[src/rtl/calc_pkg.sv]
// Shared types and helpers for the ALU request arbiter.
package calc_pkg;

  localparam int unsigned FCT_W = 2;

  typedef enum logic [1:0] {
    StIdle = 2'd0,
    StExec = 2'd1,
    StResp = 2'd2
  } state_e;

  // Requester index width; a single requester still gets a 1-bit id.
  function automatic int unsigned id_width(input int unsigned n);
    return (n > 1) ? $clog2(n) : 1;
  endfunction

endpackage

[src/rtl/rr_arbiter.sv]
// Round-robin picker: first set request strictly after last_i, wrapping to 0.
module rr_arbiter #(
  parameter int unsigned NReq = 4,
  parameter int unsigned IdW  = 2
) (
  input  logic [NReq-1:0] req_i,
  input  logic [IdW-1:0]  last_i,
  output logic [NReq-1:0] gnt_o,
  output logic [IdW-1:0]  idx_o,
  output logic            any_o
);

  // Two passes: indices above last_i first, then the wrapped range 0..last_i.
  always_comb begin
    int last_int;
    gnt_o    = '0;
    idx_o    = '0;
    any_o    = 1'b0;
    last_int = int'(last_i);
    for (int k = 0; k < int'(NReq); k++) begin
      if (!any_o && req_i[k] && (k > last_int)) begin
        gnt_o[k] = 1'b1;
        idx_o    = IdW'(k);
        any_o    = 1'b1;
      end
    end
    for (int k = 0; k < int'(NReq); k++) begin
      if (!any_o && req_i[k] && (k <= last_int)) begin
        gnt_o[k] = 1'b1;
        idx_o    = IdW'(k);
        any_o    = 1'b1;
      end
    end
  end

endmodule

[src/rtl/alu_arbiter.sv]
// Shares one combinational ALU among n_req requesters with round-robin priority.
// Each accepted operation takes one EXEC cycle, then waits in RESP for the consumer.
module alu_arbiter
  import calc_pkg::*;
#(
  parameter int unsigned width = 8,
  parameter int unsigned n_req = 4,
  parameter int unsigned cnt_w = 16,
  localparam int unsigned id_w = id_width(n_req)
) (
  input  logic                   clock_i,
  input  logic                   reset_i,
  input  logic [n_req-1:0]       req_valid_i,
  output logic [n_req-1:0]       req_ready_o,
  input  logic [n_req*width-1:0] req_a_i,
  input  logic [n_req*width-1:0] req_b_i,
  input  logic [2*n_req-1:0]     req_fct_i,
  output logic [width-1:0]       alu_a_o,
  output logic [width-1:0]       alu_b_o,
  output logic [FCT_W-1:0]       alu_fct_o,
  input  logic [2*width-1:0]     alu_s_i,
  input  logic                   alu_signal_i,
  output logic                   rsp_valid_o,
  input  logic                   rsp_ready_i,
  output logic [id_w-1:0]        rsp_id_o,
  output logic [2*width-1:0]     rsp_s_o,
  output logic                   rsp_signal_o,
  output logic                   busy_o,
  output logic [cnt_w-1:0]       done_cnt_o
);

  // Requester 0 wins first after reset.
  localparam logic [id_w-1:0] LastRst = id_w'(n_req - 1);

  state_e               state_q, state_d;
  logic [id_w-1:0]      last_q;
  logic [id_w-1:0]      id_q;
  logic [width-1:0]     a_q, b_q;
  logic [FCT_W-1:0]     fct_q;
  logic [2*width-1:0]   s_q;
  logic                 sig_q;
  logic [cnt_w-1:0]     cnt_q;

  logic [n_req-1:0]     win_gnt;
  logic [id_w-1:0]      win_idx;
  logic                 any_req;
  logic                 accept;
  logic                 rsp_fire;
  logic [width-1:0]     a_sel, b_sel;
  logic [FCT_W-1:0]     fct_sel;

  rr_arbiter #(
    .NReq (n_req),
    .IdW  (id_w)
  ) u_rr_arbiter (
    .req_i  (req_valid_i),
    .last_i (last_q),
    .gnt_o  (win_gnt),
    .idx_o  (win_idx),
    .any_o  (any_req)
  );

  // Accept is possible in IDLE, or in RESP on the same cycle the response is taken.
  always_comb begin
    rsp_fire = (state_q == StResp) && rsp_ready_i;
    accept   = any_req && ((state_q == StIdle) || rsp_fire);
  end

  // Operand mux driven by the one-hot grant.
  always_comb begin
    a_sel   = '0;
    b_sel   = '0;
    fct_sel = '0;
    for (int k = 0; k < int'(n_req); k++) begin
      if (win_gnt[k]) begin
        a_sel   = req_a_i[k*width +: width];
        b_sel   = req_b_i[k*width +: width];
        fct_sel = req_fct_i[k*FCT_W +: FCT_W];
      end
    end
  end

  // State register.
  always_ff @(posedge clock_i or negedge reset_i) begin
    if (!reset_i) begin
      state_q <= StIdle;
    end else begin
      state_q <= state_d;
    end
  end

  // Next-state logic.
  always_comb begin
    state_d = state_q;
    unique case (state_q)
      StIdle: if (any_req) state_d = StExec;
      StExec: state_d = StResp;
      StResp: if (rsp_ready_i) state_d = any_req ? StExec : StIdle;
      default: state_d = StIdle;
    endcase
  end

  // FSM outputs.
  always_comb begin
    req_ready_o = accept ? win_gnt : '0;
    rsp_valid_o = (state_q == StResp);
    busy_o      = (state_q != StIdle);
  end

  // Latch the winner's operands and remember it for the next arbitration round.
  always_ff @(posedge clock_i or negedge reset_i) begin
    if (!reset_i) begin
      a_q    <= '0;
      b_q    <= '0;
      fct_q  <= '0;
      id_q   <= '0;
      last_q <= LastRst;
    end else if (accept) begin
      a_q    <= a_sel;
      b_q    <= b_sel;
      fct_q  <= fct_sel;
      id_q   <= win_idx;
      last_q <= win_idx;
    end
  end

  // Capture the ALU result at the end of the EXEC cycle.
  always_ff @(posedge clock_i or negedge reset_i) begin
    if (!reset_i) begin
      s_q   <= '0;
      sig_q <= 1'b0;
    end else if (state_q == StExec) begin
      s_q   <= alu_s_i;
      sig_q <= alu_signal_i;
    end
  end

  // Saturating count of completed response handshakes.
  always_ff @(posedge clock_i or negedge reset_i) begin
    if (!reset_i) begin
      cnt_q <= '0;
    end else if (rsp_fire && (cnt_q != {cnt_w{1'b1}})) begin
      cnt_q <= cnt_q + 1'b1;
    end
  end

  assign alu_a_o      = a_q;
  assign alu_b_o      = b_q;
  assign alu_fct_o    = fct_q;
  assign rsp_id_o     = id_q;
  assign rsp_s_o      = s_q;
  assign rsp_signal_o = sig_q;
  assign done_cnt_o   = cnt_q;

endmodule

[config.mk]
export PLATFORM = asap7
export DESIGN_NAME = alu_arbiter
export DESIGN_NICKNAME = d
export VERILOG_FILES = /design/src/rtl/calc_pkg.sv /design/src/rtl/rr_arbiter.sv /design/src/rtl/alu_arbiter.sv
export SDC_FILE = /design/constraint.sdc
export NUM_CORES = 1
export LEC_CHECK = 0
export ABC_AREA = 1
export BUFFER_PORTS_ARGS = -buffer_cell BUFx2_ASAP7_75t_R
export CELL_PAD_IN_SITES_DETAIL_PLACEMENT = 0
export CELL_PAD_IN_SITES_GLOBAL_PLACEMENT = 1
export CORE_AREA = 1.5 1.5 14.2 14.4
export CORNER = BC
export DETAILED_ROUTE_END_ITERATION = 6
export DIE_AREA = 0 0 15.7 15.9
export GPL_TIMING_DRIVEN = 0
export PLACE_DENSITY_LB_ADDON = 0.1
export SYNTH_ARGS = -nofsm -noshare
export SYNTH_HDL_FRONTEND = slang
export SYNTH_SLANG_ARGS = --single-unit
[constraint.sdc]
# times in ps, capacitances in fF
create_clock -name clock_i -period 374 [get_ports clock_i]
set_clock_uncertainty 20 [all_clocks]
set_input_delay 18.7 -clock clock_i [delete_from_list [all_inputs] [get_ports clock_i]]
set_output_delay 18.7 -clock clock_i [all_outputs]
set_load 2 [all_outputs]
==> flow_summary_export.csv, run 1 <==
group,metric,value,unit
setup_path,cp-start-kind,"register",
layout,most-common-layout-cells,"BUFx2, INVx1, DFFASRHQNx1, TIEHIx1, AOI21x1",
setup_path,worstPathArrival,258,ps
routing,firstDrtPassIters,2,
setup_path,crit_type,"reg -> out",
timing,slew_viol_final,0,
layout,syn2layout_area_growth,60.95,%
cts,clockBufferDepth,2,
timing,finalSetupViolCount,0,
synthesis,yosysUniqueCellTypes,29,
setup_path,end_kind,"primary output",
synthesis,synth_area_leaders,"DFFASRHQNx1, AOI21x1, NOR2x1, AO21x1, INVx1",
floorplanning,start_util,0.3439,
placement,io_buffers,154,
pwr,p_total,0.001868,W
cts,cts_root_buf,"BUFx4",
cts,clkLatencyLatePin,47,ps
routing,via_count,5172,
worst_hold_path,hold_path.startpoint,"req_a_i[9]",
global_route,grt.total_usage,0.07375,
cts,cts_buffers,9,
layout,drive_gt1_frac,0.5339,
setup_path,r2r-start,"last_q[1]",
setup_path,critPathMaxFanout,9,
cts,cts_tree,"built",
global_route,grt-ovfl-total,0,
setup_path,critPathBufInv,2,
routing,viasPerCell,5.444,
setup_path,crit_cells,8,
worst_hold_path,min_to,"alu_a_o[1]",
synthesis,yosysTopAreaCell,"DFFASRHQNx1",
routing,drt_wl_total,1544,um
cts,cts-htree-levels,3,
placement,pre_cts_ws,123.0,ps
layout,finish.net_count,947,
global_route,grt_first_pass_wirelength,2317,um
worst_hold_path,hold_depth,6,
placement,gp_congestion,0.5555,
floorplanning,placeableCoreArea,160.4,um^2
cts,clk_pin_slew_worst_paths,15,ps
placement,dp_hpwl,1111,um
timing,fin_setup_tns,0,ps
synthesis,seq_area_frac_synth,0.3919,
floorplanning,rows,47,
worst_hold_path,hp-class,"in -> reg",
synthesis,syn_inst,423,
synthesis,synth_area_per_cell,0.1304,um^2
pwr,peakVddDrop,4.418,mV
flow_run,maxCapViolations,0,
routing,drt-initial-drc-count,56,
timing,min_period_over_period,0.7920,
routing,wire_per_inst,1.625,um
routing,ant_nets,0,
setup_path,ff2ff_path_depth,11,
setup_path,critPathTopFamily,"simple AND/OR/NAND/NOR gates",
layout,diodes,0,
timing,tightest_slew,202.9,ps
floorplanning,io_pins,155,
cts,cts_sinks,57,
global_route,grt_pass1_vias,4945,
global_route,grt_max_degree,58,
synthesis,synth_area,55.14,um^2
timing,fmax,3376,MHz
synthesis,ys_seq_elements,57,
setup_path,rr_endpoint,"alu_a_o[0]",
synthesis,synth_top_area_frac,0.3919,
timing,fin_crit,296.2,ps
setup_path,critPathMaxStageDelay,57,ps
floorplanning,die_w,15.70,um
routing,drc,0,
setup_path,cpMaxStageDelayCell,"DFFASRHQNx1",
synthesis,yosysWarnings,1,
setup_path,reg2reg_slack,87,ps
layout,final_common_cell,"BUFx2",
setup_path,crit_chain,"NAND2x2, OAI22x1, NOR3x2, NAND3x1, OAI21x1, INVx1, AND2x2, BUFx2",
setup_path,cp.required,335,ps
pwr,power.density,21050,nW/um^2
floorplanning,fp.dieH,15.90,um
timing,rsz0062_at_grt,"false",
timing,setup_slack,77.79,ps
floorplanning,dieArea,249.6,um^2
timing,slew_headroom,0.3660,
timing,hold_violations,0,
status,status,"finished clean",
pwr,p_leak,45.44,nW
-- metrics by stage --
step                      hold slack [ps]    util  cells  area, um^2
final                              0.6668  0.5535    950       88.75
after global routing               0.4211  0.5535    950       88.75
after CTS                          -13.32  0.5271    892       84.52
after detailed placement            13.65  0.4463    727       71.56
after global placement              13.56  0.4463    727       71.56
after floorplan                    -27.09       -    479       57.59
-- report_power, final --
part,total (W),switching [W],internal (W)
registers,0.000461,0.0000853,0.000376
logic,0.00118,0.000567,0.000615
clock network,0.000225,0.0000923,0.000132
total,0.00187,0.000745,0.00112
-- cells in the mapped netlist --
library cell   n
INVx1         74
DFFASRHQNx1   57
AOI21x1       56
NOR2x1        46
AO21x1        38
AND2x2        26
OAI21x1       23
AND3x1        22
NAND2x1       21
XOR2x2        14
BUFx2         11
INVx2          7
BUFx3          6
NOR3x2         3
INVx3          2
NAND3x1        2
NAND3x2        2
NOR2x2         2
BUFx12f        1
BUFx4          1
BUFx4f         1
BUFx6f         1
INVx5          1
NAND2x2        1
NOR3x1         1
OA21x2         1
OAI22x1        1
TIEHIx1        1
XOR2x1         1
-- repair_timing --
item	4_1_cts	5_1_grt
hold endpoints to repair	55	30
setup endpoints to repair	0	0
setup buffers	0	0
hold buffers	149	58
resized for setup	0	0
-- final cells by class --
class                   instances  area, um^2
repair buffers                361       26.32
plain buffers                  21       1.954
inverters                      84       3.893
clock buffers                  14       1.910
multi-input cells             260       27.64
flip-flops and latches         57       21.61
well taps                      94       2.741
tie cells                      57       2.493
fillers                       950       71.60
clock inverters                 2      0.1895
-- cells by family after synthesis --
family,after synthesis,share of synthesized area
AO/OA/AOI/OAI,119,0.2319
flip-flops,57,0.3919
other,1,0.0007932
buffers and inverters,105,0.1060
AND/OR/NAND/NOR,126,0.2255
XOR/XNOR,15,0.04389
-- worst reg2reg max path: stages (launching register included) --
cell         delay, ps
DFFASRHQNx1         57
NAND2x2             22
OAI22x1             21
NOR3x2              14
NAND3x1             33
BUFx4f              34
AOI21x1             14
NOR2x1              10
BUFx2               15
AOI21x1              8
BUFx2               14
BUFx2               12
-- registers in the layout (all words and copies together), names as in the netlist --
signal and flops:
alu_a_o 8, rsp_id_o 2, last_q 2, alu_fct_o 2, alu_b_o 8, done_cnt_o 16
rsp_s_o 16, rsp_signal_o 1, state_q 2
-- worst max-delay path by stage --
stage	from	to	slack, ps
2_1_floorplan	done_cnt_o[1]	done_cnt_o[10]	138
3_5_place_dp	done_cnt_o[1]	done_cnt_o[10]	123
3_3_place_gp	last_q[1]	alu_a_o[0]	126
5_1_grt	last_q[1]	req_ready_o[2]	64
4_1_cts	last_q[1]	req_ready_o[2]	74
6_report	last_q[1]	req_ready_o[2]	78
-- per-layer routing --
| layer | vias up | track usage | routed length, um |
|---|---|---|---|
| M3 | 250 | 0.1476 | 727 |
| M1 | 2109 | - | - |
| M7 | - | 0 | 0 |
| M2 | 2713 | 0.1405 | 550 |
| M5 | 0 | 0.03792 | 118 |
| M4 | 100 | 0.03566 | 148 |
| M6 | 0 | 0 | 0 |
Note: power is estimated with default switching activity, not from simulation.
==> run 2, diff against run 1 <==
==> constraint.sdc (replaced) <==
# times in ps, capacitances in fF
create_clock -name clock_i -period 240 [get_ports clock_i]
set_clock_uncertainty 20 [all_clocks]
set_input_delay 12 -clock clock_i [delete_from_list [all_inputs] [get_ports clock_i]]
set_output_delay 12 -clock clock_i [all_outputs]
set_load 2 [all_outputs]
==> flow_summary_export.csv, run 2 (synthesis gave the netlist of run 1 again) <==
group,metric,value,unit
status,status,"finished, violations left",
status,violations,"negative setup slack",
layout,syn2layout_area_growth,79.08,%
floorplanning,rows,47,
floorplanning,dieArea,249.6,um^2
layout,multi_input_area,27.95,um^2
setup_path,ff2ff_path_depth,9,
timing,rsz0062_at_grt,"true",
setup_path,cp.required,208,ps
timing,tightest_slew,202.8,ps
placement,gp_congestion,0.5555,
flow_run,maxCapViolations,0,
placement,pre_cts_ws,-11.04,ps
layout,diodes,0,
setup_path,reg2reg_slack,4,ps
pwr,p_clk_frac,0.124,
floorplanning,fp.dieH,15.90,um
setup_path,worstPathArrival,229,ps
timing,fin_crit,261.1,ps
pwr,p_leak,52.83,nW
pwr,power_frac_seq,0.252,
layout,utilization,0.6158,
timing,slew_viol_final,0,
routing,ant_nets,0,
pwr,power.internal,0.001694,W
layout,n_fill_cell,877,
pwr,power.density,28720,nW/um^2
timing,hold_slack,1.109,ps
routing,drt_wl_total,1728,um
timing,setup_slack,-21.14,ps
setup_path,rr_endpoint,"alu_b_o[6]",
setup_path,crit_type,"reg -> out",
cts,cts_root_buf,"BUFx4",
routing,via_count,5729,
pwr,peakVddDrop,6.281,mV
placement,placed_area,71.56,um^2
pwr,p_comb_frac,0.625,
layout,seq_area,21.61,um^2
placement,io_buffers,154,
pwr,power_switching,0.001142,W
global_route,grt-ovfl-total,0,
setup_path,cp-start-kind,"register",
cts,cts_tree,"built",
cts,cts_sinks,57,
cts,clk_pin_slew_worst_paths,15,ps
floorplanning,io_pins,155,
timing,fmax,3829,MHz
layout,final_area,98.75,um^2
routing,drc,0,
placement,dp_hpwl,1111,um
worst_hold_path,hp-class,"in -> async",
floorplanning,start_util,0.3439,
cts,cts_buffers,9,
cts,clockBufferDepth,2,
cts,clkLatencyLatePin,46,ps
global_route,grt_first_pass_wirelength,2347,um
pwr,power_switching_share,0.4028,
routing,wire_per_inst,1.629,um
timing,hold_violations,0,
layout,finish.net_count,1058,
layout,most-common-layout-cells,"BUFx2, INVx1, DFFASRHQNx1, TIEHIx1, AOI21x1",
timing,slew_headroom,0.3662,
global_route,grt_pass1_vias,5031,
setup_path,critPathMaxFanout,4,
layout,final_common_cell,"BUFx2",
cts,cts-htree-levels,3,
setup_path,end_kind,"primary output",
timing,min_period_over_period,1.088,
global_route,grt_max_degree,57,
layout,drive_gt1_frac,0.5905,
routing,firstDrtPassIters,4,
floorplanning,placeableCoreArea,160.4,um^2
routing,viasPerCell,5.400,
setup_path,r2r-start,"last_q[1]",
timing,finalSetupViolCount,4,
global_route,grt.total_usage,0.07400,
floorplanning,die_w,15.70,um
routing,drt-initial-drc-count,43,
==> run 2: cell count changes in the layout (fill, tap and decap cells not counted) <==
cell | before | now
BUFx12f | 1 | 4
BUFx6f | 1 | 12
BUFx4f | 1 | 0
INVx3 | 2 | 3
BUFx3 | 6 | 23
INVx1 | 74 | 73
AND2x2 | 26 | 24
NAND3x1 | 2 | 1
NAND2x2 | 1 | 2
NAND3x2 | 2 | 3
BUFx2 | 372 | 453
NAND2x1 | 21 | 20
AND2x4 | 0 | 2
==> run 2: area by class of cell <==
cell class	instances	share of cell area
tie	57	0.02525
inverter	84	0.03972
multi-input combinational	260	0.2830
clock buffer	14	0.01934
buffer	18	0.02510
tap	94	0.02776
clock inverter	2	0.001919
sequential	57	0.2188
timing repair buffer	475	0.3591
==> run 2: worst max path at each step <==
stage | from | to | slack, ps | cells after the start
after floorplan | done_cnt_o[1] | done_cnt_o[10] | 4 | 9
after global placement | last_q[1] | alu_a_o[0] | -8 | 8
after detailed placement | done_cnt_o[1] | done_cnt_o[10] | -11 | 9
after CTS | last_q[1] | req_ready_o[3] | -23 | 8
after global routing | last_q[1] | req_ready_o[3] | -32 | 8
final | last_q[1] | req_ready_o[3] | -21 | 8
==> run 2: stage by stage <==
step | cells | setup TNS, ps | total power [W]
finish | 1061 | -76.11 | 0.002836
global placement | 727 | -174.2 | 0.002125
detailed placement | 727 | -211.1 | 0.002134
global route | 1061 | -140.2 | 0.002952
CTS | 908 | -84.13 | 0.002710
floorplan | 479 | 0 | 0.001784
==> run 2: layer usage <==
layer | global-route usage | up-vias | wire length, um
M5 | 0.03511 | 2 | 119
M2 | 0.1449 | 2976 | 595
M4 | 0.03156 | 110 | 162
M3 | 0.1501 | 308 | 848
M6 | 0 | 2 | 0
M1 | - | 2331 | -
M7 | 0 | - | 3
==> run 2: power by group through the flow <==
stage          Sequential (W)  Combinational, W  Clock [W]
2_1_floorplan        0.000713           0.00107          0
3_3_place_gp         0.000725           0.00140          0
3_5_place_dp         0.000728           0.00141          0
4_1_cts              0.000715           0.00164   0.000358
5_1_grt              0.000726           0.00185   0.000370
6_report             0.000714           0.00177   0.000351
==> run 2: repair_timing <==
action / 4_1_cts / 5_1_grt
setup buffers: 17 / 10
cloned: 0 / 1
setup endpoints to repair: 37 / 35
resized for setup: 18 / 24
hold buffers: 152 / 144
hold endpoints to repair: 97 / 35
pin swaps: 10 / 6
==> run 2: worst max-delay path, cell delays in order (launching register included) <==
cell and delay [ps]:
DFFASRHQNx1 57, NAND2x2 18, OAI22x1 19, BUFx3 19
AO21x1 17, AOI21x1 12, BUFx6f 15, AND2x4 13
BUFx6f 11
==> run 3, diff against run 2 <==
==> constraint.sdc (replaced) <==
# times in ps, capacitances in fF
create_clock -name clock_i -period 240 [get_ports clock_i]
set_clock_uncertainty 20 [all_clocks]
set_input_delay 48 -clock clock_i [delete_from_list [all_inputs] [get_ports clock_i]]
set_output_delay 48 -clock clock_i [all_outputs]
set_load 2 [all_outputs]
==> flow_summary_export.csv, run 3 (synthesis gave the netlist of run 1 again) <==
group,metric,value,unit
status,status,"finished, violations left",
status,violations,"negative setup slack",
routing,drt-initial-drc-count,68,
setup_path,critPathMaxFanout,10,
layout,finish.net_count,800,
setup_path,end_kind,"primary output",
placement,io_buffers,154,
setup_path,cp.required,172,ps
timing,slew_headroom,0.3705,
timing,tightest_slew,201.4,ps
cts,cts-htree-levels,3,
layout,final_common_cell,"BUFx2",
timing,finalSetupViolCount,22,
global_route,grt_first_pass_wirelength,2267,um
timing,setup_slack,-58.97,ps
layout,seq_area,21.61,um^2
placement,dp_hpwl,1107,um
routing,ant_nets,0,
layout,multi_input_area,29.17,um^2
cts,cts_sinks,57,
layout,final_cells,803,
global_route,grt-ovfl-total,0,
placement,dp_cells,727,
setup_path,crit_type,"reg -> out",
routing,firstDrtPassIters,3,
setup_path,critPathTopFamily,"flip-flops",
global_route,grt_max_degree,58,
layout,syn2layout_area_growth,48.81,%
global_route,grt.total_usage,0.07205,
layout,n_fill_cell,906,
floorplanning,fp.dieH,15.90,um
timing,rsz0062_at_grt,"true",
flow_run,maxCapViolations,0,
setup_path,critPathBufInv,3,
cts,clk_pin_slew_worst_paths,16,ps
pwr,p_leak,45.29,nW
floorplanning,start_util,0.3439,
routing,wire_per_inst,1.823,um
pwr,power.density,34340,nW/um^2
timing,fin_crit,299.0,ps
setup_path,crit_chain,"BUFx3, OA21x2, NOR2x1, NAND2x1, AOI21x1, BUFx6f, AND2x2, BUFx2",
routing,viasPerCell,5.701,
cts,clockBufferDepth,2,
pwr,peakVddDrop,7.127,mV
setup_path,critPathMaxStageDelay,56,ps
cts,cts_tree,"built",
timing,hold_slack,4.897,ps
global_route,grt_pass1_vias,4581,
worst_hold_path,hp-class,"in -> reg",
floorplanning,io_pins,155,
timing,min_period_over_period,1.246,
layout,drive_gt1_frac,0.4471,
routing,via_count,4578,
floorplanning,dieArea,249.6,um^2
cts,clkLatencyLatePin,46,ps
cts,cts_buffers,9,
setup_path,worstPathArrival,231,ps
floorplanning,placeableCoreArea,160.4,um^2
cts,cts_root_buf,"BUFx4",
placement,gp_congestion,0.5602,
routing,drt_wl_total,1464,um
timing,slew_viol_final,0,
layout,diodes,0,
floorplanning,die_w,15.70,um
setup_path,cp-start-kind,"register",
floorplanning,rows,47,
layout,most-common-layout-cells,"BUFx2, INVx1, DFFASRHQNx1, TIEHIx1, AOI21x1",
timing,fmax,3345,MHz
routing,drc,0,
setup_path,cpMaxStageDelayCell,"DFFASRHQNx1",
timing,hold_violations,0,
run 3: cell count changes in the layout (fill, tap and decap cells not counted), sizes merged:
cell	previous run	this run
BUF	507	248
INV	86	87
run 3: per-layer routing:
layer  global-route usage  wire, um  up-vias
M4                0.03771       144       99
M5                0.03312       118        0
M1                      -         -     1815
M6                      0         0        0
M2                 0.1460       542     2421
M3                 0.1374       658      243
M7                      0         0        -
run 3: worst reg2reg max path, stage by stage, from the launching register on:
cell and delay [ps]:
DFFASRHQNx1 56, BUFx3 20, OA21x2 21, NOR3x2 15, NAND3x1 16, OAI21x1 13, BUFx3 17, BUFx12f 17
BUFx12f 19, AND2x4 16, AOI21x1 8
run 3: path summary, 6_finish.rpt:
kind / startpoint / end / slack [ps] / cells after the start
min in group asynchronous: reset_i / done_cnt_o[7] / 19 / 1
max in group asynchronous: reset_i / last_q[0] / 102 / 1
hold reg to reg: done_cnt_o[7] / done_cnt_o[7] / 19 / 1
setup / recovery: last_q[1] / req_ready_o[1] / -59 / 8
hold / removal: alu_s_i[12] / rsp_s_o[12] / 5 / 3
setup reg to reg: last_q[1] / alu_a_o[1] / -10 / 10
run 3: area by class of cell:
class	instances	area share
timing repair buffer	216	0.2106
multi-input combinational	260	0.3555
tap	94	0.03340
clock inverter	3	0.002843
tie	57	0.03038
inverter	84	0.04762
buffer	19	0.03518
sequential	57	0.2633
clock buffer	13	0.02114
run 3: report_power, final:
group | internal, W | total [W] | switching [W]
combinational | 0.000899 | 0.00176 | 0.000864
sequential | 0.000586 | 0.000725 | 0.000139
clock | 0.000189 | 0.000331 | 0.000143
total | 0.00167 | 0.00282 | 0.00115
run 3: timing repair:
action                                  4_1_cts  5_1_grt
endpoints found under the setup margin       40       41
setup buffers                                17        7
hold buffers                                 36        0
pin swaps                                    10        7
endpoints found under the hold margin        36        0
gates cloned                                  3        1
gates resized for setup                      30       41
run 3: metrics by stage:
| stage | instance area (um^2) | power [W] | worst slack, ps | TNS [ps] | util |
|---|---|---|---|---|---|
| floorplan | 57.62 | 0.001787 | -2.022 | -3.869 | - |
| global placement | 71.59 | 0.002128 | -39.78 | -390.4 | 0.4464 |
| detailed placement | 71.59 | 0.002136 | -40.25 | -427.1 | 0.4464 |
| CTS | 78.92 | 0.002601 | -64.09 | -296.2 | 0.4922 |
| global route | 82.06 | 0.002935 | -67.60 | -503.4 | 0.5117 |
| finish | 82.06 | 0.002818 | -58.97 | -365.4 | 0.5117 |
